## src/rtl/mreq_rr_arbiter.sv

```systemverilog
// Multi-channel memory-request arbiter: round-robin or fixed-priority selection
// into a one-entry registered output stage with same-cycle refill.
module mreq_rr_arbiter #(
    parameter int NREQ      = 3,
    parameter int IBITS     = 4,
    parameter int AW        = 32,
    parameter int CW        = 8,
    parameter int PRIO_MODE = 0
) (
    input  logic                 clk,
    input  logic                 rst,
    input  logic [NREQ-1:0]      i_mreqs_valid,
    output logic [NREQ-1:0]      o_mreqs_ready,
    input  logic [NREQ-1:0]      i_mreqs_wr,
    input  logic [NREQ-1:0]      i_mreqs_aincr,
    input  logic [2*NREQ-1:0]    i_mreqs_wsize,
    input  logic [CW*NREQ-1:0]   i_mreqs_wcount,
    input  logic [AW*NREQ-1:0]   i_mreqs_addr,
    output logic                 o_mreq_valid,
    input  logic                 i_mreq_ready,
    output logic                 o_mreq_wr,
    output logic                 o_mreq_aincr,
    output logic [1:0]           o_mreq_wsize,
    output logic [CW-1:0]        o_mreq_wcount,
    output logic [AW-1:0]        o_mreq_addr,
    output logic [IBITS-1:0]     o_mreq_sel
);

    logic             r_valid;
    logic             r_wr;
    logic             r_aincr;
    logic [1:0]       r_wsize;
    logic [CW-1:0]    r_wcount;
    logic [AW-1:0]    r_addr;
    logic [IBITS-1:0] r_sel;
    logic [IBITS-1:0] r_last;

    logic             w_space;
    logic             w_any;
    logic             w_hi_found;
    logic             w_grant;
    logic [IBITS-1:0] w_lo_idx;
    logic [IBITS-1:0] w_hi_idx;
    logic [IBITS-1:0] w_win;
    logic             w_wr;
    logic             w_aincr;
    logic [1:0]       w_wsize;
    logic [CW-1:0]    w_wcount;
    logic [AW-1:0]    w_addr;

    assign w_space = !r_valid || i_mreq_ready;

    // Rotating search split into two scans: lowest valid index above last,
    // else lowest valid overall. This wraps cleanly for any NREQ.
    always_comb begin
        w_any      = 1'b0;
        w_hi_found = 1'b0;
        w_lo_idx   = '0;
        w_hi_idx   = '0;
        for (int unsigned j = 0; j < NREQ; j++) begin
            if (i_mreqs_valid[j]) begin
                if (!w_any)
                    w_lo_idx = IBITS'(j);
                if (!w_hi_found && (IBITS'(j) > r_last)) begin
                    w_hi_idx   = IBITS'(j);
                    w_hi_found = 1'b1;
                end
                w_any = 1'b1;
            end
        end

        if (PRIO_MODE != 0)
            w_win = w_lo_idx;
        else
            w_win = w_hi_found ? w_hi_idx : w_lo_idx;

        w_grant = w_any && w_space && !rst;

        o_mreqs_ready = '0;
        w_wr          = 1'b0;
        w_aincr       = 1'b0;
        w_wsize       = '0;
        w_wcount      = '0;
        w_addr        = '0;
        for (int unsigned j = 0; j < NREQ; j++) begin
            if (IBITS'(j) == w_win) begin
                o_mreqs_ready[j] = w_grant;
                w_wr             = i_mreqs_wr[j];
                w_aincr          = i_mreqs_aincr[j];
                w_wsize          = i_mreqs_wsize[2*j +: 2];
                w_wcount         = i_mreqs_wcount[CW*j +: CW];
                w_addr           = i_mreqs_addr[AW*j +: AW];
            end
        end
    end

    always_ff @(posedge clk) begin
        if (rst) begin
            r_valid  <= 1'b0;
            r_wr     <= 1'b0;
            r_aincr  <= 1'b0;
            r_wsize  <= '0;
            r_wcount <= '0;
            r_addr   <= '0;
            r_sel    <= '0;
            r_last   <= IBITS'(NREQ - 1);
        end else if (w_grant) begin
            r_valid  <= 1'b1;
            r_wr     <= w_wr;
            r_aincr  <= w_aincr;
            r_wsize  <= w_wsize;
            r_wcount <= w_wcount;
            r_addr   <= w_addr;
            r_sel    <= w_win;
            r_last   <= w_win;
        end else if (i_mreq_ready) begin
            r_valid  <= 1'b0;
        end
    end

    assign o_mreq_valid  = r_valid;
    assign o_mreq_wr     = r_wr;
    assign o_mreq_aincr  = r_aincr;
    assign o_mreq_wsize  = r_wsize;
    assign o_mreq_wcount = r_wcount;
    assign o_mreq_addr   = r_addr;
    assign o_mreq_sel    = r_sel;

endmodule

```

## config.mk

```make
export PLATFORM = asap7
export DESIGN_NAME = mreq_rr_arbiter
export DESIGN_NICKNAME = d
export VERILOG_FILES = /design/src/rtl/mreq_rr_arbiter.sv
export SDC_FILE = /design/constraint.sdc
export NUM_CORES = 1
export LEC_CHECK = 0
export ABC_AREA = 1
export CAP_MARGIN = 20
export CORE_MARGIN = 1
export CORE_UTILIZATION = 31
export CORNER = BC
export CTS_CLUSTER_DIAMETER = 40
export DETAILED_ROUTE_END_ITERATION = 10
export DONT_BUFFER_PORTS = 1
export GPL_TIMING_DRIVEN = 0
export PLACE_DENSITY_LB_ADDON = 0.15
export SKIP_LAST_GASP = 1
export SLEW_MARGIN = 25
export SYNTH_ARGS = -nofsm -noshare
export SYNTH_HDL_FRONTEND = slang
export SYNTH_SLANG_ARGS = --single-unit
```

## constraint.sdc

```tcl
# times in ps, capacitances in fF
create_clock -name clk -period 245 [get_ports clk]
set_input_delay 36.75 -clock clk [delete_from_list [all_inputs] [get_ports clk]]
set_output_delay 36.75 -clock clk [all_outputs]
set_load 0.5 [all_outputs]
```

==> run summary, run 1 <==
Dividing total power by cell area gives a power density of 13900 nW/um^2. Based on the critical path, the design can be clocked at up to 4310 MHz. The total die area is 228 um^2. The cell with the largest stage delay on the worst path was DFFHQNx1_ASAP7_75t_R. The synthesized design contains 48 register bits. The effective utilization at floorplan is 31.5%, and the critical-path maximum fanout is 10. The clock arrives with 2.72 ps of skew.

By count the netlist is led by AOI21x1_ASAP7_75t_R, INVx1_ASAP7_75t_R, AND2x2_ASAP7_75t_R, DFFHQNx1_ASAP7_75t_R, NAND2x1_ASAP7_75t_R. The length of the first detailed-routing pass in iterations came out at 2. The number of cells produced by synthesis is 460, and the violation count after the first detailed-routing iteration is 24. The worst hold-check path type was in -> reg. On the worst path, the slowest cell contributes a delay of 37 ps. Count of yosys warnings during synthesis: 1. In the synthesized netlist the dominant register cell turns out to be DFFHQNx1_ASAP7_75t_R. TritonCTS built the clock tree.

The run gives 208 ps as the required time of the critical path. The largest total area in the synthesized netlist belongs to DFFHQNx1_ASAP7_75t_R. Global routing consumed, over all layers together, 7.72% of the routing resources.

The routed design uses 600 um of M3 wire. M2 wire length: 526 um. The die is 15.1 um tall. STA puts the critical path data arrival time at 195 ps. The synthesis-to-layout area growth is 13.3%. The count of port buffers added during placement is 0. The count of cells in the finished layout, fillers not included, comes to 611. Setup repair after global routing left no endpoint under its margin. Setup violations remaining at the end of the flow were counted as 0. Of the synthesized area, sequential elements account for 26.3%.

The via count of the first global-routing pass is 4011, and the global-route wire length before repair is 2160 um. For the worst-skew pair, the clock arrives at the later sink with an insertion delay of 45 ps. For the final wirelength, the log shows 1430 um. The per-instance average area after synthesis came out at 0.116 um^2.

The average detailed-routed wire length per instance is 2.34 um. The share of Yosys cell area claimed by the top area cell type is 26.3%, and the number of nets still failing antenna checks after routing is 0. The total placed cells including tap cells came out at 557.

The number of buffers created by CTS came out at 5. The run gives 0 as the number of max-slew violations in the final report. The ratio of final minimum period to clock period works out to 94.8%.

Yosys attributes the largest share of cell area to DFFHQNx1_ASAP7_75t_R, AOI21x1_ASAP7_75t_R, OAI21x1_ASAP7_75t_R, AND2x2_ASAP7_75t_R, NAND2x1_ASAP7_75t_R. The static power due to leakage is 36.8 nW. DRC violations left: 0.

The filler cells instantiated in the layout total 863. The post-route minimum period was 232 ps; the pin count of the biggest net entering global routing was 14. The worst setup path is launched from a flop.

The die is 15.1 um wide. VDD sags by at most 0.00331 V. The flow ran to the end, and the final reports show no timing, DRC or antenna violations.

Number of diodes: 0. The kind of end point of the critical path is a primary output. The worst register-to-register path has a depth of 9. Headroom to the max-slew limit came out at 77.4%.

190 I/O pins were placed. The setup path with the least slack is of type reg -> out. The clock transition at the register clock pins on the worst setup and hold paths after CTS was 21 ps; the M4 wire length was 185 um.

The root cell of the clock tree was BUFx4_ASAP7_75t_R. Most frequent cell after synthesis: AOI21x1_ASAP7_75t_R. The tools report the number of hold-slack violations in the final timing report as 0.

At the end of the flow, the number of nets in the layout was 652. The tools report the detailed placement HPWL as 1170 um. The total area inside the core boundary comes to 169 um^2. The worst hold path passes through 3 cells. After synthesis the cells add up to 53.1 um^2. The number of buffers between clock root and the deepest sink was 2.

Counting flops with an async set or reset pin after synthesis yields a share of 0%. The maximum level of the CTS H-tree was 2; the total negative slack was 0 ps. The run gives 48 as the number of rows in the core area. Using the TritonRoute via totals, the vias-per-cell ratio works out to 6.38.

The critical path goes through BUFx3 -> NAND3x2 -> INVx4 -> NOR2x2 -> BUFx4f -> NOR2x1. Across the run, the number of max-cap violations was 0. The detailed router placed 3901 vias in this run. The fraction of layout cells with a size suffix above 1 is 30.7%. At the end of routability-driven placement, the weighted congestion stood at 0.565. For the total grt overflow, the log shows 0. For the pin with the worst max-slew slack, the measured transition is 72.2 ps.

The clock drives 48 sinks. The number of different library cells used by synthesis comes to 25.
## per-stage QoR
step / cell area [um^2] / hold slack [ps] / utilization [%] / power (mW) / worst slack, ps
detailed placement: 56.0 / 39.7 / 33.2 / 0.656 / 23.2
CTS: 60.0 / 1.10 / 35.6 / 0.842 / 0.423
global placement: 56.0 / 39.6 / 33.2 / 0.654 / 24.8
global route: 60.2 / 0.299 / 35.7 / 0.867 / 1.94
floorplan: 53.2 / 39.1 / - / 0.625 / 46.8
finish: 60.2 / 2.75 / 35.7 / 0.834 / 12.8
## critical path: cells and delay by family (launching register included)
family                 cells  cell delay, ps
DFF                        1              37
and+or+nand+nor            3              48
buffers and inverters      3              60
## placed cells by master, fill, tap and decap left out, types with 5 or more instances in the layout
cell	count
BUFx3_ASAP7_75t_R	9
INVx1_ASAP7_75t_R	70
AND3x1_ASAP7_75t_R	14
AO21x1_ASAP7_75t_R	10
BUFx2_ASAP7_75t_R	69
AND2x2_ASAP7_75t_R	51
AOI21x1_ASAP7_75t_R	74
OR3x1_ASAP7_75t_R	5
OAI21x1_ASAP7_75t_R	44
OA21x2_ASAP7_75t_R	12
DFFHQNx1_ASAP7_75t_R	48
NAND2x1_ASAP7_75t_R	48
NAND3x1_ASAP7_75t_R	26
NOR2x1_ASAP7_75t_R	12
BUFx4_ASAP7_75t_R	5
## kinds of logic (layout without fill, tap and decap cells)
logic type             count (synthesis)  in the layout  share of synthesized area (%)
AO/OA/AOI/OAI                        141            141                           30.2
buffers and inverters                106            160                           11.3
flip-flops                            48             48                           26.3
other                                  1              2                         0.0823
AND/OR/NAND/NOR                      164            164                           32.1
## repair_timing
item / CTS / global route
hold endpoints to repair: 42 / 0
resized for setup: 0 / 1
setup buffers: 2 / 2
endpoints found under the setup margin: 2 / 2
pin swaps: 2 / 1
hold buffers: 42 / 0
## metal layers
layer | GRT usage [%] | part of all wire, % | vias to the layer above
M5 | 3.70 | 8.2 | 0
M1 | - | - | 1568
M6 | 0 | 0 | 0
M7 | 0 | 0 | -
M4 | 4.58 | 13 | 108
M2 | 16.1 | 37 | 1955
M3 | 13.7 | 42 | 270
## sequential cells by signal, summed over array words and instances (netlist names)
register       flops
o_mreq_wsize       2
o_mreq_sel         1
r_last             2
o_mreq_aincr       1
o_mreq_wr          1
o_mreq_addr       32
o_mreq_valid       1
o_mreq_wcount      8
## path summary, 6_finish.rpt
check	start	endpoint	slack [ps]
max	r_last[1]	o_mreqs_ready[1]	13
min	i_mreqs_addr[14]	o_mreq_addr[14]	3
max reg2reg	r_last[1]	o_mreq_wcount[6]	28
min reg2reg	o_mreq_sel[1]	o_mreq_sel[1]	41
## report_power, final
| part | internal [mW] | switching [mW] |
|---|---|---|
| logic | 0.128 | 0.186 |
| clock network | 0.0695 | 0.102 |
| registers | 0.338 | 0.0104 |
## cell type report
| type | count | area, um^2 | share of cell area, % |
|---|---|---|---|
| Multi-Input combinational cell | 305 | 33.1 | 55.0 |
| Sequential cell | 48 | 14.0 | 23.3 |
| Timing Repair Buffer | 46 | 3.41 | 5.67 |
| Inverter | 72 | 3.21 | 5.33 |
| Buffer | 34 | 2.81 | 4.68 |
| Tap cell | 96 | 2.80 | 4.65 |
| Clock buffer | 8 | 0.773 | 1.28 |
| Tie cell | 2 | 0.0875 | 0.145 |
(Power assumes the default switching activity.)
==> run 2, diff against run 1 <==
Settings changed: ABC_AREA 1 to default.
==> run 2 against run 1 <==
Against the previous run: sequential cell count unchanged; worst hold slack better by 0.91 ps; synthesized cell count shrank 18%; non-clock buffer count decreased by 36; cell count is 21% lower; worst setup slack worse by 2.3 ps; clock power is 41% higher; die area decreased by 10%; clock-buffer cell count fell by 1; sequential share of layout area grew 4.1 points; critical endpoint is now o_mreqs_ready[2]; largest cell class unchanged.
==> run summary, run 2 <==
Once layout is complete, the utilization of the core stands at 34.3%. The smallest setup slack after layout came out at 10.5 ps. Summing all multi-input logic gate instances after layout gives 27.2 um^2. The top cell types in the final layout, fill and taps aside, are INVx1_ASAP7_75t_R, AND2x2_ASAP7_75t_R, DFFHQNx1_ASAP7_75t_R. The transition time at the pin with the least slew margin works out to 49.3 ps. The height of the die was 14.3 um. The overall fraction of global-route tracks in use came out at 8.04%.

The most common cell in the synthesized netlist is INVx1_ASAP7_75t_R. The detailed placement HPWL is 1120 um, and the synthesis-to-layout area growth is 8.95%. The first global-routing pass estimated 2010 um of wire. The most common cell after layout, fill and taps aside is INVx1_ASAP7_75t_R. Data on the critical path is required at its endpoint by 208 ps. The fraction of registers with async set or reset after synthesis was 0%. The worst setup path is of the reg -> out kind. For the worst flop-to-flop path, the logic depth is 6. Number of max-slew violations in the final report: 0. Setup repair after global routing left no endpoint under its margin. The number of hold-slack violations in the final timing report came out at 0.

The capture point of the critical path is o_mreqs_ready[2]. The clock passes through at most 2 buffers. In this run the most critical hold path is launched from i_mreqs_addr[12].

In this run the clock root is driven by a BUFx4_ASAP7_75t_R. The clock net in this run drives a total of 48 sinks. Across the whole layout, storage elements account for 14.0 um^2.

At the placement stage, the worst setup path has a slack of 41.8 ps. Counting the buffers created by CTS gives 5. Counting every instance in the synthesized netlist gives 378.

In this run the tool buffered the top-level ports with 0 buffer cells. Setup violations remaining at the end of the flow were counted as 0. In the routed design, unresolved DRC markers number 0. The run finished with clean final reports.

The routed design could run at a clock period as short as 235 ps. Kind of end point of the critical path: a primary output. The via count was 3750; the number of placed I/O pins was 190. Ranked by total cell area, the synthesized netlist is headed by DFFHQNx1_ASAP7_75t_R, AND2x2_ASAP7_75t_R, AO22x1_ASAP7_75t_R, AO32x1_ASAP7_75t_R, AO222x2_ASAP7_75t_R. Highest clock rate: 4260 MHz.

The worst hold-check path type is in -> reg. The worst register-to-register path begins at r_last[0]. The H-tree was split into 2 levels. The commonest cells after synthesis are INVx1_ASAP7_75t_R, AND2x2_ASAP7_75t_R, DFFHQNx1_ASAP7_75t_R, BUFx2_ASAP7_75t_R.

The total grt overflow is 0. The floorplan step defined a die boundary enclosing 205 um^2. The pre-antenna-repair detailed-routing pass consisted of 4 iterations. For this run, the leading register cell type out of synthesis is DFFHQNx1_ASAP7_75t_R. The count of nets left with antenna violations once routing finished came out at 0. The tools report the number of filler instances in the final layout as 711. The sequential cell area fraction in the yosys report came out at 29.8%.

Measured against its own limit, the worst slew margin works out to 84.6%. The violation count after the first detailed-routing iteration is 75, and the maximum VDD drop is 0.00390 V. After clock tree synthesis, the clock-pin slew on the worst setup and hold paths is 21 ps. From left edge to right edge, the die measures 14.3 um. Power comes to 0.832 mW. The cell type with the highest aggregate area in the netlist is DFFHQNx1_ASAP7_75t_R.

Synthesis-stage register bit count: 48. Fraction of layout cells with a size suffix above 1: 40.0%. The number of flip-flops in the largest register works out to 32. The count of yosys warnings during synthesis is 1, and the count of max-cap constraint violations is 0. Power spread over the standard cell area amounts to 16300 nW/um^2. 0 antenna diodes ended up in the layout.

The share of Yosys cell area claimed by the top area cell type works out to 29.8%. The later pin in the worst-skew pair is clocked with a latency of 45 ps. The logs give 58 ps for the worst reg-to-reg setup slack and 16 for the pin count of the biggest net entering global routing. For this run, the post-layout net count is 527.

The tools report the start point of the critical path as r_last[1]. After detailed routing, the average wire length per cell comes to 2.93 um. The endpoint identified for the worst register-to-register timing path is o_mreq_addr[19].

Summed over all layers, the routed wires come to 1400 um. The effective utilization at floorplan was 31.5%. The signal arrival time at the worst endpoint is 198 ps, and the per-instance average area after synthesis is 0.124 um^2. After routing, the total negative slack on setup checks comes to 0 ps. Counting distinct cell types in the post-synthesis netlist gives 28. Startpoint class of the critical path: a flop.

Number of rows in the core area: 45. Of all nets on the critical path, the largest fanout is 10. The total area inside the core boundary comes to 149 um^2. The run gives 0.588 as the placer's final routability congestion estimate. TritonCTS built the clock tree.

Mean number of vias per cell: 7.81. The synthesized area was 46.9 um^2; the static power due to leakage was 28.4 nW. The via count of the first global-routing pass was 3617; the post-route clock skew was 2.65 ps.

The ratio of final minimum period to clock period works out to 95.7%.
[run 2: changes by cell type in the layout (fill, tap and decap cells not counted), moves of 10 or more]
cell / change
NOR2x1_ASAP7_75t_R: +13
NAND2x1_ASAP7_75t_R: -47
INVx1_ASAP7_75t_R: -16
AO22x1_ASAP7_75t_R: +32
OAI21x1_ASAP7_75t_R: -43
AO32x1_ASAP7_75t_R: +32
AOI21x1_ASAP7_75t_R: -67
NAND3x1_ASAP7_75t_R: -25
BUFx2_ASAP7_75t_R: -33
OA22x2_ASAP7_75t_R: +10
AO222x2_ASAP7_75t_R: +17
[run 2: cell families after synthesis]
group	count (synthesis)	synth area share, %
DFF	48	29.8
other	1	0.0932
buffers and inverters	95	12.1
and+or+nand+nor	104	19.7
AOI/OAI and AO/OA	130	38.3
[run 2: worst min-delay path by stage]
stage,end,depth (start not counted)
after floorplan,r_last[1],1
after global placement,r_last[1],1
after detailed placement,r_last[1],1
after CTS,o_mreq_addr[12],3
after global routing,o_mreq_addr[16],3
final,o_mreq_addr[12],3
[run 2: timing repair]
action                                  in CTS  in global routing
endpoints found under the setup margin       1                  1
pin swaps                                    0                  0
cloned                                       0                  0
gates resized for setup                      0                  1
hold buffers                                 1                  0
setup buffers                                1                  2
endpoints found under the hold margin        1                  0
[run 2: where the power goes]
group	switching, mW	leakage, nW	total (mW)	internal (mW)
clock	0.108	1.11	0.241	0.133
sequential	0.0178	7.72	0.362	0.344
combinational	0.112	19.6	0.229	0.116
total	0.238	28.4	0.832	0.594
[run 2: worst max-delay path: stages (launching register included)]
cell and delay, ps:
DFFHQNx2_ASAP7_75t_R 48, AND2x2_ASAP7_75t_R 21, AO22x1_ASAP7_75t_R 18, BUFx2_ASAP7_75t_R 22, AND2x4_ASAP7_75t_R 25, BUFx12f_ASAP7_75t_R 16
[run 2: layer usage]
| metal | GRT usage [%] | wire length (um) | vias up |
|---|---|---|---|
| M7 | 0 | 0 | - |
| M6 | 0 | 0 | 0 |
| M5 | 4.90 | 138 | 0 |
| M4 | 5.81 | 212 | 111 |
| M3 | 13.1 | 539 | 354 |
| M2 | 16.3 | 513 | 1905 |
| M1 | - | - | 1380 |
[run 2: stage by stage]
step / instance area, um^2 / hold slack [ps] / std cells
detailed placement: 49.6 / 46.5 / 469
finish: 51.1 / 3.66 / 480
global placement: 49.6 / 45.8 / 469
global route: 51.1 / 1.58 / 480
floorplan: 47.0 / 42.6 / 379
CTS: 51.0 / 2.20 / 479
[run 2: layout make-up]
cell class	count	share of cell area, %
Tap cell	90	5.13
Timing Repair Buffer	4	0.656
Buffer	40	6.30
Clock buffer	7	2.31
Clock inverter	1	0.143
Sequential cell	48	27.4
Multi-Input combinational cell	234	53.3
Tie cell	2	0.171
Inverter	54	4.62
